`config.mk`:
```
export PLATFORM = ihp-sg13g2
export DESIGN_NAME = shift_arbiter
export DESIGN_NICKNAME = d
export VERILOG_FILES = /design/src/rtl/shift_arbiter.sv
export SDC_FILE = /design/constraint.sdc
export NUM_CORES = 1
export LEC_CHECK = 0
export BUFFER_PORTS_ARGS = -buffer_cell sg13g2_buf_2
export CORE_MARGIN = 30
export CORE_UTILIZATION = 45
export DETAILED_ROUTE_END_ITERATION = 10
export GPL_TIMING_DRIVEN = 0
export PLACE_DENSITY = 0.75
export SETUP_SLACK_MARGIN = 0.02
export SLEW_MARGIN = 20
export SYNTH_ARGS = -nofsm -noshare
export SYNTH_HDL_FRONTEND = slang
export SYNTH_SLANG_ARGS = --single-unit
```
`constraint.sdc`:
```
create_clock -name clk -period 0.9 [get_ports clk]
set_clock_uncertainty 0.2 [all_clocks]
set_input_delay 0.18 -clock clk [delete_from_list [all_inputs] [get_ports clk]]
set_output_delay 0.18 -clock clk [all_outputs]
set_load 0.1 [all_outputs]
```
`src/rtl/shift_arbiter.sv`:
```
// Round-robin arbiter sharing one combinational 16-bit Shifter between two requesters.
// Optional SHIFT_ARB_ZERO_BYPASS_EN: val==0 legal requests skip the Shifter and respond one cycle early.
module shift_arbiter #(
   parameter int DATA_W = 16,
   parameter int VAL_W  = 4
) (
   input  logic              clk,
   input  logic              rst,
   input  logic [1:0]        req_valid,
   output logic [1:0]        req_ready,
   input  logic [DATA_W-1:0] req0_data,
   input  logic [VAL_W-1:0]  req0_val,
   input  logic [1:0]        req0_mode,
   input  logic [DATA_W-1:0] req1_data,
   input  logic [VAL_W-1:0]  req1_val,
   input  logic [1:0]        req1_mode,
   output logic [1:0]        rsp_valid,
   input  logic [1:0]        rsp_ready,
   output logic [DATA_W-1:0] rsp_data,
   output logic              rsp_err,
   output logic [DATA_W-1:0] shift_in,
   output logic [VAL_W-1:0]  shift_val,
   output logic [1:0]        shift_mode,
   input  logic [DATA_W-1:0] shift_out
);

   typedef enum logic [1:0] {S_IDLE, S_ISSUE, S_RESP} state_t;

   state_t            r_state;
   logic              r_rr_ptr;
   logic              r_gid;
   logic [1:0]        r_rsp_valid;
   logic [DATA_W-1:0] r_rsp_data;
   logic              r_rsp_err;
   logic [DATA_W-1:0] r_shift_in;
   logic [VAL_W-1:0]  r_shift_val;
   logic [1:0]        r_shift_mode;

   logic              w_gnt_vld;
   logic              w_gnt_id;
   logic              w_bypass;
   logic [DATA_W-1:0] w_sel_data;
   logic [VAL_W-1:0]  w_sel_val;
   logic [1:0]        w_sel_mode;

   // A lone requester wins outright; a tie goes to the round-robin pointer.
   assign w_gnt_vld  = (r_state == S_IDLE) && (|req_valid) && !rst;
   assign w_gnt_id   = (req_valid == 2'b11) ? r_rr_ptr : req_valid[1];
   assign req_ready  = w_gnt_vld ? {w_gnt_id, ~w_gnt_id} : 2'b00;

   assign w_sel_data = w_gnt_id ? req1_data : req0_data;
   assign w_sel_val  = w_gnt_id ? req1_val  : req0_val;
   assign w_sel_mode = w_gnt_id ? req1_mode : req0_mode;

`ifdef SHIFT_ARB_ZERO_BYPASS_EN
   assign w_bypass = (w_sel_val == '0) && (w_sel_mode != 2'b11);
`else
   assign w_bypass = 1'b0;
`endif

   assign rsp_valid  = r_rsp_valid;
   assign rsp_data   = r_rsp_data;
   assign rsp_err    = r_rsp_err;
   assign shift_in   = r_shift_in;
   assign shift_val  = r_shift_val;
   assign shift_mode = r_shift_mode;

   always_ff @(posedge clk) begin
      if (rst) begin
         r_state      <= S_IDLE;
         r_rr_ptr     <= 1'b0;
         r_gid        <= 1'b0;
         r_rsp_valid  <= 2'b00;
         r_rsp_data   <= '0;
         r_rsp_err    <= 1'b0;
         r_shift_in   <= '0;
         r_shift_val  <= '0;
         r_shift_mode <= 2'b00;
      end else begin
         case (r_state)
            S_IDLE: begin
               if (w_gnt_vld) begin
                  r_gid    <= w_gnt_id;
                  r_rr_ptr <= ~w_gnt_id;
                  if (w_bypass) begin
                     r_rsp_data  <= w_sel_data;
                     r_rsp_err   <= 1'b0;
                     r_rsp_valid <= {w_gnt_id, ~w_gnt_id};
                     r_state     <= S_RESP;
                  end else begin
                     // Shifter registers double as the latched operands.
                     r_shift_in   <= w_sel_data;
                     r_shift_val  <= w_sel_val;
                     r_shift_mode <= w_sel_mode;
                     r_state      <= S_ISSUE;
                  end
               end
            end
            S_ISSUE: begin
               if (r_shift_mode == 2'b11) begin
                  r_rsp_data <= r_shift_in;
                  r_rsp_err  <= 1'b1;
               end else begin
                  r_rsp_data <= shift_out;
                  r_rsp_err  <= 1'b0;
               end
               r_rsp_valid <= {r_gid, ~r_gid};
               r_state     <= S_RESP;
            end
            S_RESP: begin
               if (rsp_ready[r_gid]) begin
                  r_rsp_valid <= 2'b00;
                  r_rsp_err   <= 1'b0;
                  r_state     <= S_IDLE;
               end
            end
            default: r_state <= S_IDLE;
         endcase
      end
   end

endmodule

```
[Word level (Yosys, flattened, before mapping)]
Cells that the tools add are included.
Operators by class
  magnitude comparators: 1
  equal/unequal tests: 6
  muxes and demuxes: 15
  bitwise operators: 2
  reduce and logical (&&, ||, !) cells: 9
Operators with widths (number)
  two-way mux 16 bit: 2
  two-way mux 2 bit: 4
  equality test 2 bit, second input constant: 3
  case mux 2 bit (3 select lines): 1
  AND reduction 2 bit: 3
  two-way mux 1 bit: 5
  two-way mux 4 bit: 1
  != test 2 bit, second input constant: 2
  case mux 2 bit (2 select lines): 1
  equality test 2 x 1 -> 1 bit, second input constant: 1
  logical AND 1 bit: 2
  logical NOT 2 bit: 1
  < comparator 1 x 2 -> 1 bit, second input constant: 1
  NOT 1 bit: 2
  case mux 1 bit (2 select lines): 1
  nonzero test 2 bit: 1
  OR reduction 2 bit: 1
  logical NOT 1 bit: 1
Word-level totals
  register bits: 45
  input port bits: 66
  output and inout port bits: 43
  logic and storage cells: 42

[Logic depth before layout (Yosys ltp)]
Gate-level depths: netlist of the first run.
  word-level depth: 5
  depth in mapped cells: 8
  mapped depth without buffers: 5

[Worst setup path before layout of the first run]
Ideal clock, no wire load.
  path type: flip-flop to flip-flop
  from: reg r_shift_mode[0] (netlist: shift_mode[0])
  to: reg r_rsp_data[10] (netlist: rsp_data[10])
  library setup time: 0.130 ns
  data arrival time: 1.040 ns
  required time: 0.570 ns
  slack: -0.470 ns
  stages on the path, launching flop included: 7
  buffers on the path: 2
  clock period less this slack: 1.370 ns
  cell sequence: dfrbpq_1 -> nand2_1 -> buf_8 -> buf_8 -> mux2_1 -> nor2_1 -> nor3_1
Between the ends
  cells in the longest elaborated chain, start to end: 2
RTL lines
  start, declared: RTL line 37  | logic [1:0] r_shift_mode;
  start signal, assigned: RTL line 94  | r_shift_mode <= w_sel_mode;
  equality test 2 bit: RTL line 100  | if (r_shift_mode == 2'b11) begin
  two-way mux 16 bit: RTL line 100
  end signal, assigned: RTL line 86  | r_rsp_data <= w_sel_data;
  end signal, assigned: RTL line 101  | r_rsp_data <= r_shift_in;
  end signal, assigned: RTL line 104  | r_rsp_data <= shift_out;
  end, declared: RTL line 33  | logic [DATA_W-1:0] r_rsp_data;
No other way between the ends.
A chain may end at the register's enable or synchronous reset.

[Worst setup path after layout of the first run]
  from: reg r_rr_ptr
  to: out req_ready[0]
Between the ends
  cells in the longest elaborated chain, start to end: 3
RTL lines
  start, declared: RTL line 30  | logic r_rr_ptr;
  start signal, assigned: RTL line 84  | r_rr_ptr <= ~w_gnt_id;
  two-way mux 1 bit: RTL line 48  | assign w_gnt_id = (req_valid == 2'b11) ? r_rr_ptr : req_valid[1];
  NOT 1 bit
  two-way mux 2 bit: RTL line 49  | assign req_ready = w_gnt_vld ? {w_gnt_id, ~w_gnt_id} : 2'b00;
  end, declared: RTL line 10  | output logic [1:0] req_ready,
No other way between the ends.

==> Implementation_results.wiki, run 1 <==
{| class="wikitable"
! Metric !! Value
|-
| Outcome || finished, violations left
|-
| Violations in the final reports || hold timing, setup timing
|-
| Proportion of layout cells with a drive suffix above 1 || 0.4167
|-
| Fraction of the yosys area taken by sequential cells || 0.4996
|-
| Critical path startpoint || r_rr_ptr
|-
| I/O pins || approximately 110
|-
| Count of cells along the worst register-to-register path || 9
|-
| First-pass GRT wire length || roughly 24 mm
|-
| Share of power burned in registers || 0.485
|-
| Reg-to-Reg End || shift_in[15]
|-
| Syn Inst Count || around 250
|-
| Number of input and output port buffers inserted || approximately 110
|-
| Power dissipated by switching net loads || between 1.5 and 2 mW
|-
| CTS sink cnt || 45
|-
| Area of the die || approximately 25,000 um^2
|-
| Number of DRC violations after detailed-routing iteration 0 || between 300 and 400
|-
| Pwr dens || between 700 and 800 nW/um^2
|-
| Number of detailed-routing iterations run before antenna repair || 4
|-
| Final critical-path share of the clock period || 1.703
|-
| End point of the critical path || req_ready[0]
|-
| Startpoint of the lowest-slack register-to-register path || r_state[0]
|-
| Worst slew margin relative to its limit || 0.9027
|-
| Netlist Area Pre-Place || roughly 4400 um^2
|-
| Cell-internal power || about 4.5 mW
|-
| Number of nets still failing antenna checks after routing || 0
|-
| Number of flip-flops and latches in the synthesized netlist || 45
|-
| LEAKAGE || approximately 180 nW
|-
| Critical path launch point type || flip-flop
|-
| Setup slack of the most critical reg-to-reg path || -0.62 ns
|-
| Total wire length after detailed routing || between 20 and 25 mm
|-
| Nature of the critical path endpoint || output port
|-
| Worst-case setup slack after placement || -0.7038 ns
|-
| Total setup violations reported at the end of the flow || 88
|-
| Hold Path Cell Cnt || 3
|-
| Data required, critical path || 0.52 ns
|-
| Amount of wire on Metal3 after detailed routing || 7.037 mm
|-
| Number of inserted diodes || 0
|-
| Fmax achieved || 652.5 MHz
|-
| H-Tree Depth || 3
|-
| Number of well-tap cells placed || 0
|-
| Peak ir drop on the vdd network || about 0.0075 V
|-
| Post-route insts no fill || between 500 and 600
|-
| CTS root buf || sg13g2_buf_4
|-
| Clock share of power || 0.151
|-
| Die width || between 150 and 200 um
|-
| Placeable core region || 9671 um^2
|-
| Worst Setup Path Type || reg -> out
|-
| Highest metal layer used by the detailed router || Metal5
|-
| Most frequent cell on the critical path || sg13g2_buf_8
|-
| Die boundary height || 159.0 um
|-
| Max Cap Violations || 0
|-
| DRC errors left || 0
|-
| Hold Crit Start || req1_mode[0]
|-
| Number of hold-repair buffers added at the cts stage || 43
|-
| Final Max Slew Viols || 0
|-
| Clock tree from TritonCTS || built
|-
| Commonest register cell after synthesis || sg13g2_dfrbpq_1
|-
| Commonest non-fill, non-tap cell in the layout || sg13g2_buf_2
|-
| Switching Fraction || 0.2938
|-
| Mapped Avg Cell Area || around 17 um^2
|-
| TritonCTS buffer count || 9
|-
| Peak fanout along the critical path || 8
|-
| Row cnt || 26
|-
| Post-CTS clock slew at the launch and capture registers of the worst setup and hold paths || ~0.05 ns
|-
| Metal2 Routed Length || approximately 11 mm
|-
| Final weighted congestion in routability-driven placement || 0.5304
|-
| Cell variety after synth || 26
|-
| Clock period minus worst slack || around 1.5 ns
|-
| Initial antenna violation count || 0
|-
| Final Hold Violating Endpoints || 3
|-
| Number of buffers on the longest clock path || 2
|-
| Path class of the lowest-slack min-delay path || in -> reg
|-
| Total grt overflow || 0
|-
| Minimum setup slack in the final design || -0.6325 ns
|-
| RSZ-0062 raised after global routing || true
|-
| Max-fanout violation count || 0
|-
| Initial cell density of the core || 0.4563
|-
| Detail-routed via count per cell || roughly 6.4
|-
| Actual transition at the worst max-transition pin || 0.2439 ns
|-
| Layout Area Growth over Synthesis || 103.6%
|-
| Slowest cell on crit path || sg13g2_dfrbpq_1
|-
| Average wire per standard cell || ~38 um
|-
| Commonest cells after routing, fill and taps aside || 75 x sg13g2_buf_2, 68 x sg13g2_buf_1, 45 x sg13g2_tiehi
|-
| Yosys Warn Count || 1
|-
| Source-to-sink clock delay at the later pin of the worst-skew pair || 0.24 ns
|-
| Number of placed instances with taps included || around 420
|-
| Net total in the final layout || 601
|-
| Worst hold slack across all endpoints || -0.03903 ns
|-
| WL Metal4 || roughly 2.1 mm
|-
| Arrival time at the worst endpoint || approximately 1.2 ns
|-
| Critical path, cell by cell || nand2b_2, buf_8, nand2_2, buf_8, buf_8, and2_2, buf_16
|-
| Combinational share of power || 0.364
|-
| Largest net degree at the start of global routing || 9
|-
| Aggregate global-route resource usage || 0.08748
|-
| Total chip power || roughly 6.4 mW
|-
| Vias || 3,442
|-
| Placed wire-length estimate after detailed placement || ~10 mm
|-
| Number of inserted filler cells in the final layout || between 200 and 250
|-
| Largest stage delay on the critical path || 0.22 ns
|-
| Via count of the first global-routing pass || between 3,000 and 4,000
|}
==> synthesized netlist by cell type (3+ instances only) <==
cell type / n / share of area
sg13g2_nor3_1: 16 / 0.033
sg13g2_o21ai_1: 26 / 0.053
sg13g2_nand2_1: 4 / 0.0066
sg13g2_buf_8: 8 / 0.043
sg13g2_buf_2: 4 / 0.0082
sg13g2_mux2_1: 16 / 0.066
sg13g2_nand2b_1: 3 / 0.0062
sg13g2_buf_1: 6 / 0.0099
sg13g2_nand3_1: 23 / 0.047
sg13g2_nor2_1: 35 / 0.058
sg13g2_buf_4: 3 / 0.0099
sg13g2_a21oi_1: 47 / 0.097
sg13g2_dfrbpq_1: 45 / 0.50
==> layer usage <==
metal	vias to the layer above	global-route usage
Metal2	1705	0.2515
Metal4	8	0.002974
Metal1	1444	-
Metal5	-	0
Metal3	285	0.1122
==> registers in the layout, summed over array words and instances (netlist names) <==
name and count:
r_gid 1, r_rr_ptr 1, r_state 2, rsp_data 16, rsp_err 1, rsp_valid 2
shift_in 16, shift_mode 2, shift_val 4
==> cells by family (layout without fill, tap and decap cells) <==
kind of cell | Yosys count | in the layout | synth area share
simple gates | 89 | 89 | 0.1715
mux | 16 | 16 | 0.06579
flops | 45 | 45 | 0.4996
buf+inv | 26 | 269 | 0.1016
other cells | 1 | 45 | 0.001645
compound gates | 76 | 76 | 0.1600
==> worst min path at each step <==
stage / to / slack [ns]
floorplan: shift_in[0] / 0.09
global placement: rsp_valid[1] / 0.09
detailed placement: rsp_valid[1] / 0.1
CTS: shift_mode[0] / -0.05
global route: shift_mode[0] / -0.07
finish: shift_mode[0] / -0.04
==> power groups by stage <==
stage | clock [mW] | combinational (mW) | sequential, mW
detailed placement | 0 | 1.36 | 3.05
CTS | 0.922 | 2.06 | 3.10
finish | 0.974 | 2.34 | 3.12
floorplan | 0 | 0.442 | 3.60
global route | 1.06 | 2.41 | 3.13
global placement | 0 | 1.32 | 3.05
==> worst max-delay path: cells and delay by family (launching register included) <==
family / cells / cell delay (ns)
buffers and inverters: 4 / 0.36
DFF: 1 / 0.22
and+or+nand+nor: 3 / 0.33
==> timing repair <==
item,CTS,global route
setup buffers,102,19
pin swaps,3,7
endpoints found under the setup margin,88,88
hold endpoints to repair,24,3
gates cloned,0,0
resized for setup,170,44
==> layout make-up <==
type | count | area (um^2) | share of cell area
inverters | 3 | 52.62 | 0.005856
multi-input cells | 181 | 1858 | 0.2068
tie cells | 45 | 326.6 | 0.03635
plain buffers | 23 | 433.6 | 0.04826
flip-flops and latches | 45 | 2283 | 0.2540
clock inverters | 3 | 16.33 | 0.001817
repair buffers | 227 | 3856 | 0.4291
clock buffers | 13 | 159.7 | 0.01777
==> stage by stage <==
step / hold WS [ns] / util / instance area (um^2) / setup TNS (ns)
finish: -0.03903 / 0.9291 / 8985 / -21.45
CTS: -0.04521 / 0.8790 / 8500 / -17.69
global placement: 0.09178 / 0.5959 / 5763 / -7.841
global route: -0.07242 / 0.9291 / 8985 / -24.77
detailed placement: 0.09686 / 0.6101 / 5900 / -17.95
floorplan: 0.08920 / - / 4792 / -6.443
Note: power is estimated with default switching activity, not from simulation.
==> run 2: changes to the inputs <==
--- a/config.mk
+++ b/config.mk
@@ -6,6 +6,7 @@
 export NUM_CORES = 1
 export LEC_CHECK = 0
 export BUFFER_PORTS_ARGS = -buffer_cell sg13g2_buf_2
+export CORE_ASPECT_RATIO = 0.5
 export CORE_MARGIN = 30
 export CORE_UTILIZATION = 45
 export DETAILED_ROUTE_END_ITERATION = 10
==> run 2 against run 1 <==
  * The flow still finishes with violations (hold timing, setup timing)
  * Core utilization fell by 0.89 points
  * Sequential share of layout area rose by 0.70 points
  * Clock power rose by 46%
  * Non-clock buffer count fell by 40
  * Design area fell by 2.7%
  * Combinational power rose by 2%
  * Final cell count fell by 7.4%
  * Register-to-register slack improved by 0.05 ns
  * Total power rose by 8.4%
  * Via count fell by 5.1%
  * Critical path depth did not move
==> Implementation_results.wiki, run 2 (synthesis results as in run 1) <==
{| class="wikitable"
! Metric !! Value
|-
| Hold Path Cell Cnt || 3 (unchanged)
|-
| Die boundary height || 130.0 um (was 159.0 um)
|-
| Critical path launch point type || flip-flop (unchanged)
|-
| Actual transition at the worst max-transition pin || 0.2585 ns (was 0.2439 ns)
|-
| Count of cells along the worst register-to-register path || 9 (unchanged)
|-
| Hold path endpoint || shift_in[12] (was shift_mode[0])
|-
| Initial cell density of the core || 0.4643 (was 0.4563)
|-
| CTS root buf || sg13g2_buf_8 (was sg13g2_buf_4)
|-
| First-pass GRT wire length || 24.21 mm (was 24.29 mm)
|-
| I/O pins || 109 (unchanged)
|-
| Most frequent cell on the critical path || sg13g2_buf_4 (was sg13g2_buf_8)
|-
| Peak ir drop on the vdd network || 0.02245 V (was 0.007460 V)
|-
| Placeable core region || 9504 um^2 (was 9671 um^2)
|-
| RSZ-0062 raised after global routing || true (unchanged)
|-
| Final critical-path share of the clock period || 1.664 (was 1.703)
|-
| Slowest cell on crit path || sg13g2_dfrbpq_1 (unchanged)
|-
| Detail-routed via count per cell || 6.530 (was 6.374)
|-
| H-Tree Depth || 3 (unchanged)
|-
| Violations in the final reports || hold timing, setup timing (unchanged)
|-
| Worst-case setup slack after placement || -0.7113 ns (was -0.7038 ns)
|-
| Minimum setup slack in the final design || -0.5974 ns (was -0.6325 ns)
|-
| Final weighted congestion in routability-driven placement || 0.5525 (was 0.5304)
|-
| Source-to-sink clock delay at the later pin of the worst-skew pair || 0.18 ns (was 0.24 ns)
|-
| Post-Place Cell Area || 5900 um^2 (unchanged)
|-
| Area of all placed cells without fillers || 8745 um^2 (was 8985 um^2)
|-
| Number of inserted diodes || 0 (unchanged)
|-
| Startpoint of the lowest-slack register-to-register path || r_state[0] (unchanged)
|-
| Commonest cells after routing, fill and taps aside || 76 x sg13g2_buf_2, 67 x sg13g2_buf_1, 53 x sg13g2_buf_16 (was 75 x sg13g2_buf_2, 68 x sg13g2_buf_1, 45 x sg13g2_tiehi)
|-
| LEAKAGE || 193.5 nW (was 181.7 nW)
|-
| Fmax achieved || 667.8 MHz (was 652.5 MHz)
|-
| Max Cap Violations || 0 (unchanged)
|-
| Commonest non-fill, non-tap cell in the layout || sg13g2_buf_2 (unchanged)
|-
| Setup slack of the most critical reg-to-reg path || -0.57 ns (was -0.62 ns)
|-
| Total setup violations reported at the end of the flow || 51 (was 88)
|-
| Total grt overflow || 0 (unchanged)
|-
| DRC errors left || 0 (unchanged)
|-
| Post-CTS clock slew at the launch and capture registers of the worst setup and hold paths || 0.03 ns (was 0.05 ns)
|-
| Via count of the first global-routing pass || 2,967 (was 3,036)
|-
| Area of the die || 26,010 um^2 (was 25,290 um^2)
|-
| Pwr dens || 797.3 nW/um^2 (was 716.2 nW/um^2)
|-
| Reg-to-Reg End || shift_in[11] (was shift_in[15])
|-
| Hold Crit Start || req1_data[12] (was req1_mode[0])
|-
| Number of placed instances with taps included || 423 (unchanged)
|-
| Post-route insts no fill || 500 (was 540)
|-
| Worst slew margin relative to its limit || 0.8969 (was 0.9027)
|-
| Final Hold Violating Endpoints || 6 (was 3)
|-
| Max-fanout violation count || 0 (unchanged)
|-
| Vias || 3,265 (was 3,442)
|-
| Nature of the critical path endpoint || output port (unchanged)
|-
| Peak fanout along the critical path || 8 (unchanged)
|-
| Number of nets still failing antenna checks after routing || 0 (unchanged)
|-
| Largest net degree at the start of global routing || 9 (unchanged)
|-
| CTS sink cnt || 45 (unchanged)
|-
| Aggregate global-route resource usage || 0.08543 (was 0.08748)
|-
| Total wire length after detailed routing || 21.09 mm (was 20.60 mm)
|-
| Clock period minus worst slack || 1.497 ns (was 1.533 ns)
|-
| Die width || 200.0 um (was 159.0 um)
|-
| Number of inserted filler cells in the final layout || 184 (was 227)
|-
| Number of buffers on the longest clock path || 2 (unchanged)
|-
| Placed wire-length estimate after detailed placement || 10.39 mm (was 10.15 mm)
|-
| Worst hold slack across all endpoints || -0.01978 ns (was -0.03903 ns)
|-
| Row cnt || 18 (was 26)
|-
| Critical path, cell by cell || nand2b_2, buf_8, nand2_2, buf_4, buf_4, and2_2, buf_16 (was nand2b_2, buf_8, nand2_2, buf_8, buf_8, and2_2, buf_16)
|-
| Path class of the lowest-slack min-delay path || in -> reg (unchanged)
|-
| Layout Area Growth over Synthesis || 98.19% (was 103.6%)
|-
| TritonCTS buffer count || 9 (unchanged)
|-
| Number of detailed-routing iterations run before antenna repair || 4 (unchanged)
|-
| Number of DRC violations after detailed-routing iteration 0 || 326 (was 389)
|-
| Clock tree from TritonCTS || built (unchanged)
|-
| Number of well-tap cells placed || 0 (unchanged)
|-
| Outcome || finished, violations left (unchanged)
|-
| Number of input and output port buffers inserted || 107 (unchanged)
|-
| Arrival time at the worst endpoint || 1.12 ns (was 1.15 ns)
|-
| Initial antenna violation count || 0 (unchanged)
|-
| Share of the core filled with cells in the final layout || 0.9202 (was 0.9291)
|-
| Net total in the final layout || 561 (was 601)
|-
| Average wire per standard cell || 42.18 um (was 38.14 um)
|-
| Final Max Slew Viols || 0 (unchanged)
|-
| Largest stage delay on the critical path || 0.19 ns (was 0.22 ns)
|-
| Data required, critical path || 0.52 ns (about the same)
|-
| Proportion of layout cells with a drive suffix above 1 || 0.4860 (was 0.4167)
|-
| Worst Setup Path Type || reg -> out (unchanged)
|}
-- run 2: what timing repair did --
action	4_1_cts	5_1_grt
setup endpoints to repair	88	88
pin swaps	18	6
resized for setup	200	41
setup buffers	38	24
hold endpoints to repair	22	17
-- run 2: critical path: cells and delay by family (launching register included) --
kind	cells	cell delay, ns
buffers and inverters	4	0.42
flip-flops	1	0.19
AND/OR/NAND/NOR	3	0.33
-- run 2: how the worst max path moves through the flow --
stage               startpoint      endpoint  slack, ns  cells past startpoint
floorplan           r_state[1]  req_ready[0]      -0.29                      6
global placement           rst  req_ready[0]      -0.48                      8
detailed placement         rst  req_ready[0]      -0.71                      9
CTS                 r_state[1]  req_ready[0]      -0.55                      8
global route          r_rr_ptr  req_ready[0]      -0.65                      7
finish                r_rr_ptr  req_ready[0]      -0.60                      7
-- run 2: final cells by class --
cell class / count / area, um^2 / share of cell area
Timing Repair Buffer: 187 / 3456 / 0.3952
Sequential cell: 45 / 2283 / 0.2610
Multi-Input combinational cell: 181 / 1923 / 0.2199
Buffer: 23 / 446.3 / 0.05104
Tie cell: 45 / 326.6 / 0.03734
Clock buffer: 13 / 241.3 / 0.02759
Inverter: 3 / 52.62 / 0.006017
Clock inverter: 3 / 16.33 / 0.001867
-- run 2: power by group --
group          total [mW]  switching [mW]  internal (mW)
registers            3.16           0.171           2.99
logic                2.39            1.23           1.17
clock network        1.42           0.625          0.797
-- run 2: layer usage --
metal | routed length, um | global-route usage | share of wire
Metal5 | 7 | 0 | 0.00033
Metal4 | 2121 | 0.001823 | 0.10
Metal3 | 7934 | 0.1220 | 0.38
Metal2 | 11030 | 0.2285 | 0.52
-- run 2: stage by stage --
stage	setup TNS [ns]	total power, mW
3_5_place_dp	-17.51	4.424
2_1_floorplan	-6.443	4.042
5_1_grt	-21.97	7.103
4_1_cts	-14.82	6.498
6_report	-19.66	6.972
3_3_place_gp	-7.970	4.372
==> run 3: changes to the inputs <==
--- a/config.mk
+++ b/config.mk
@@ -5,6 +5,7 @@
 export SDC_FILE = /design/constraint.sdc
 export NUM_CORES = 1
 export LEC_CHECK = 0
+export ABC_AREA = 1
 export BUFFER_PORTS_ARGS = -buffer_cell sg13g2_buf_2
 export CORE_ASPECT_RATIO = 0.5
 export CORE_MARGIN = 30
==> run 3 against run 2 <==
  * The run now fails in global routing
  * Synthesized cell count rose by 18%
  * Synthesized area decreased by 1.6%
==> Implementation_results.wiki, run 3 <==
{| class="wikitable"
! Metric !! Value
|-
| Last step reached || global routing
|-
| H-Tree Depth || 3 (unchanged)
|-
| Final weighted congestion in routability-driven placement || 0.5537 (was 0.5525)
|-
| Cell with the most instances after synthesis || sg13g2_a21oi_1 (unchanged)
|-
| Outcome || did not finish (was finished, violations left)
|-
| Initial cell density of the core || 0.4618 (was 0.4643)
|-
| Number of input and output port buffers inserted || 106 (was 107)
|-
| Most area-hungry cell type in the Yosys netlist || sg13g2_dfrbpq_1 (unchanged)
|-
| Syn Inst Count || 299 (was 253)
|-
| Number of flip-flops and latches in the synthesized netlist || 45 (unchanged)
|-
| Placed wire-length estimate after detailed placement || 10.56 mm (was 10.39 mm)
|-
| CTS root buf || sg13g2_buf_4 (was sg13g2_buf_8)
|-
| I/O pins || 109 (unchanged)
|-
| Netlist Area Pre-Place || 4344 um^2 (was 4413 um^2)
|-
| Initial antenna violation count || 0
|-
| Commonest cells post-synth || 58 x sg13g2_a21oi_1, 50 x sg13g2_nand2_1, 46 x sg13g2_nand3_1 (was 47 x sg13g2_a21oi_1, 45 x sg13g2_dfrbpq_1, 35 x sg13g2_nor2_1)
|-
| Yosys Warn Count || 1 (unchanged)
|-
| Tool Error || [ERROR DPL-0033] detailed placement checks failed during check placement.
|-
| Mapped Avg Cell Area || 14.53 um^2 (was 17.44 um^2)
|-
| Die width || 198.9 um (was 200.0 um)
|-
| Worst endpoint left by the global-route repair_timing run || req_ready[0]
|-
| Dominant cells by area after synthesis || sg13g2_dfrbpq_1 51%, sg13g2_a21oi_1 12%, sg13g2_nand3_1 9.6%, sg13g2_nand2_1 8.4%, sg13g2_nand2b_1 4.6% (was sg13g2_dfrbpq_1 50%, sg13g2_a21oi_1 9.7%, sg13g2_mux2_1 6.6%, sg13g2_nor2_1 5.8%, sg13g2_o21ai_1 5.3%)
|-
| CTS sink cnt || 45 (unchanged)
|-
| Cell variety after synth || 18 (was 26)
|-
| Largest net degree at the start of global routing || 9
|-
| Worst EP kind || top-level output
|-
| TritonCTS buffer count || 9 (unchanged)
|-
| Commonest register cell after synthesis || sg13g2_dfrbpq_1 (unchanged)
|-
| Post-Place Cell Area || 5879 um^2 (was 5900 um^2)
|-
| Fraction of the yosys area taken by sequential cells || 0.5075 (was 0.4996)
|-
| Die boundary height || 129.5 um (was 130.0 um)
|-
| Number of buffers on the longest clock path || 2 (unchanged)
|-
| Portion of synthesized cell area occupied by the leading cell type || 0.5075 (was 0.4996)
|-
| Row cnt || 18 (unchanged)
|}
## run 3: changes by cell type after synthesis, sizes merged, moves of 15 or more
cell / change
mux2: -16
nor2: -29
inv: +26
nand3: +23
nand2: +45
nand2b: +18
nor3: -15
## run 3: kinds of logic after synthesis
family,count (synthesis),synth area share
AND/OR/NAND/NOR,128,0.2444
AO/OA/AOI/OAI,76,0.1587
buffers and inverters,49,0.08772
flip-flops,45,0.5075
other,1,0.001671
## run 3: what timing repair did
| action | 4_1_cts |
|---|---|
| hold buffers | 16 |
| endpoints found under the setup margin | 88 |
| pin swaps | 8 |
| cloned | 0 |
| setup buffers | 54 |
| endpoints found under the hold margin | 33 |
| resized for setup | 205 |
## run 3: stage by stage
step | hold WS (ns) | instances | TNS (ns) | setup WS, ns
global placement | 0.09193 | 449 | -12.01 | -0.4624
detailed placement | 0.09566 | 469 | -29.17 | -0.8980
CTS | -0.1542 | 554 | -13.70 | -0.3890
floorplan | 0.09084 | 343 | -8.444 | -0.4201
==> run 4: changes to the inputs <==
--- a/config.mk
+++ b/config.mk
@@ -7,13 +7,11 @@
 export LEC_CHECK = 0
 export ABC_AREA = 1
 export BUFFER_PORTS_ARGS = -buffer_cell sg13g2_buf_2
-export CORE_ASPECT_RATIO = 0.5
 export CORE_MARGIN = 30
-export CORE_UTILIZATION = 45
+export CORE_UTILIZATION = 40
 export DETAILED_ROUTE_END_ITERATION = 10
 export GPL_TIMING_DRIVEN = 0
-export PLACE_DENSITY = 0.75
-export SETUP_SLACK_MARGIN = 0.02
+export PLACE_DENSITY_LB_ADDON = 0.15
 export SLEW_MARGIN = 20
 export SYNTH_ARGS = -nofsm -noshare
 export SYNTH_HDL_FRONTEND = slang
==> constraint.sdc (replaced) <==
create_clock -name clk -period 1.2 [get_ports clk]
set_clock_uncertainty 0.2 [all_clocks]
set_input_delay 0.24 -clock clk [delete_from_list [all_inputs] [get_ports clk]]
set_output_delay 0.24 -clock clk [all_outputs]
set_load 0.1 [all_outputs]
==> run 4 against run 3 <==
  * The flow now finishes, with violations (setup timing)
  * Synthesized area stayed put
  * Synthesized cell count stayed put
==> Implementation_results.wiki, run 4 <==
{| class="wikitable"
! Metric !! Value
|-
| CTS root buf || sg13g2_buf_4 (unchanged)
|-
| RSZ-0062 raised after global routing || true
|-
| Final critical-path share of the clock period || 1.137
|-
| DRC errors left || 0
|-
| Critical path launch point type || flip-flop
|-
| Net total in the final layout || 568
|-
| Actual transition at the worst max-transition pin || between 0.2 and 0.25 ns
|-
| Placed wire-length estimate after detailed placement || 10.36 mm (was 10.56 mm)
|-
| Number of nets still failing antenna checks after routing || 0
|-
| Layout Area Growth over Synthesis || 50.38%
|-
| Worst Setup Path Type || reg -> out
|-
| Arrival time at the worst endpoint || between 0.9 and 1 ns
|-
| Initial cell density of the core || 0.4105 (was 0.4618)
|-
| Violations in the final reports || setup timing
|-
| Metal3 Resource Use GR || 0.1059
|-
| Number of input and output port buffers inserted || 106 (unchanged)
|-
| Number of buffers on the longest clock path || 2 (unchanged)
|-
| Worst hold slack across all endpoints || between 0.02 and 0.025 ns
|-
| Commonest non-fill, non-tap cell in the layout || sg13g2_buf_2
|-
| Detail-routed via count per cell || approximately 5.1
|-
| Average wire per standard cell || ~26 um
|-
| I/O pins || 109 (unchanged)
|-
| Setup TNS after final layout || -1.787 ns
|-
| Cell with the most instances after synthesis || sg13g2_a21oi_1 (unchanged)
|-
| Nature of the critical path endpoint || output port
|-
| Final weighted congestion in routability-driven placement || 0.5376 (was 0.5537)
|-
| Mapped Avg Cell Area || 14.53 um^2 (unchanged)
|-
| Number of DRC violations after detailed-routing iteration 0 || 202
|-
| Total setup violations reported at the end of the flow || 26
|-
| Netlist Area Pre-Place || 4344 um^2 (unchanged)
|-
| Commonest cells after routing, fill and taps aside || 114 x sg13g2_buf_2, 57 x sg13g2_a21oi_1, 46 x sg13g2_nand3_1
|-
| Row cnt || 27 (was 18)
|-
| Final Max Slew Viols || 0
|-
| Outcome || finished, violations left (was did not finish)
|-
| Total chip power || a little under 4 mW
|-
| Commonest cells post-synth || 58 x sg13g2_a21oi_1, 50 x sg13g2_nand2_1, 46 x sg13g2_nand3_1 (unchanged)
|-
| Initial antenna violation count || 0
|-
| Clock period minus worst slack || around 1.4 ns
|-
| Vias || 2,557
|-
| TritonCTS buffer count || 9 (unchanged)
|-
| Final Hold Violating Endpoints || 0
|-
| Syn Inst Count || 299 (unchanged)
|-
| Peak ir drop on the vdd network || ~0.010 V
|-
| Number of placed instances with taps included || 469 (unchanged)
|-
| Cell variety after synth || 18 (unchanged)
|-
| Max-fanout violation count || 0
|-
| Number of detailed-routing iterations run before antenna repair || 4
|-
| Proportion of layout cells with a drive suffix above 1 || 0.3281
|-
| Data required, critical path || 0.76 ns
|-
| Minimum setup slack in the final design || -0.1645 ns
|-
| Most area-hungry cell type in the Yosys netlist || sg13g2_dfrbpq_1 (unchanged)
|-
| Number of well-tap cells placed || 0
|-
| LEAKAGE || around 290 nW
|-
| Die boundary height || 164.2 um (was 129.5 um)
|-
| H-Tree Depth || 3 (unchanged)
|-
| Die width || 164.2 um (was 198.9 um)
|-
| Clock tree from TritonCTS || built
|-
| Global-route track usage on Metal4 || 0
|-
| Area of the die || 26,960 um^2
|-
| First-pass GRT wire length || 18.96 mm
|-
| Path class of the lowest-slack min-delay path || in -> reg
|-
| Largest net degree at the start of global routing || 9
|-
| Worst slew margin relative to its limit || 0.9084
|-
| Dominant cells by area after synthesis || sg13g2_dfrbpq_1 51%, sg13g2_a21oi_1 12%, sg13g2_nand3_1 9.6%, sg13g2_nand2_1 8.4%, sg13g2_nand2b_1 4.6% (unchanged)
|-
| Max Cap Violations || 0
|-
| Fmax achieved || 732.9 MHz
|-
| Placeable core region || between 10,000 and 15,000 um^2
|-
| Fraction of the yosys area taken by sequential cells || 0.5075 (unchanged)
|-
| Number of flip-flops and latches in the synthesized netlist || 45 (unchanged)
|-
| Pwr dens || approximately 600 nW/um^2
|-
| Total grt overflow || 0
|-
| Via count of the first global-routing pass || 2,729
|-
| CTS sink cnt || 45 (unchanged)
|-
| Commonest register cell after synthesis || sg13g2_dfrbpq_1 (unchanged)
|-
| Post-CTS clock slew at the launch and capture registers of the worst setup and hold paths || 0.05 ns
|-
| Post-route insts no fill || slightly above 500
|-
| Share of the core filled with cells in the final layout || 0.6173
|-
| Number of inserted diodes || 0
|-
| Total wire length after detailed routing || 13.09 mm
|-
| Layer carrying the most global-route usage || Metal2
|-
| Fraction of Metal2 tracks used by global routing || 0.1642
|-
| Source-to-sink clock delay at the later pin of the worst-skew pair || between 0.2 and 0.25 ns
|-
| Peak fanout along the critical path || 4
|-
| Portion of synthesized cell area occupied by the leading cell type || 0.5075 (unchanged)
|-
| Aggregate global-route resource usage || 0.06594
|-
| Yosys Warn Count || 1 (unchanged)
|}
run 4: cell counts after synthesis:
Identical to the previous run, type by type.
run 4: logic make-up (layout without fill, tap and decap cells):
family / Yosys count / count (layout) / share of synthesized area
other: 1 / 45 / 0.001671
AO/OA/AOI/OAI: 76 / 76 / 0.1587
AND/OR/NAND/NOR: 128 / 128 / 0.2444
flip-flops: 45 / 45 / 0.5075
buffers and inverters: 49 / 212 / 0.08772
run 4: metrics by stage:
step | worst slack [ns] | instance area [um^2]
3_3_place_gp | -0.2764 | 5679
5_1_grt | -0.2341 | 6532
2_1_floorplan | -0.2121 | 4717
4_1_cts | -0.2055 | 6445
6_report | -0.1645 | 6532
3_5_place_dp | -0.7195 | 5824
run 4: layout make-up:
| type | count | area [um^2] |
|---|---|---|
| fillers | 616 | 4050 |
| flip-flops and latches | 45 | 2214 |
| inverters | 29 | 185.1 |
| tie cells | 45 | 326.6 |
| plain buffers | 20 | 286.7 |
| clock buffers | 12 | 152.4 |
| multi-input cells | 204 | 1800 |
| clock inverters | 3 | 16.33 |
| repair buffers | 148 | 1551 |
run 4: worst paths after layout:
kind | startpoint | endpoint | slack [ns] | cells after the start
setup / recovery | r_rr_ptr | req_ready[0] | -0.16 | 6
hold / removal | shift_out[3] | rsp_data[3] | 0.02 | 3
setup reg to reg | r_state[0] | shift_in[12] | -0.10 | 10
hold reg to reg | shift_val[2] | shift_val[2] | 0.11 | 2
run 4: where the power goes:
group          switching [mW]  internal, mW
registers              0.0498          2.19
logic                   0.690         0.345
clock network           0.352         0.311
total                    1.09          2.84
run 4: routing by layer:
layer / wire, um / up-vias
Metal5: 0 / -
Metal4: 201 / 0
Metal3: 5757 / 53
Metal2: 7127 / 1106
Metal1: - / 1398
run 4: critical path: stages, from the launching register on:
cell and delay [ns]:
sg13g2_dfrbpq_2 0.20, sg13g2_inv_2 0.03, sg13g2_nand2_2 0.06, sg13g2_nand2_2 0.06, sg13g2_buf_8 0.08, sg13g2_nor2b_2 0.13
sg13g2_buf_8 0.13
run 4: repair_timing:
action | in CTS | in global routing
pin swaps | 19 | 23
endpoints found under the setup margin | 36 | 41
resized for setup | 47 | 21
hold buffers | 2 | 0
endpoints found under the hold margin | 6 | 0
setup buffers | 19 | 6
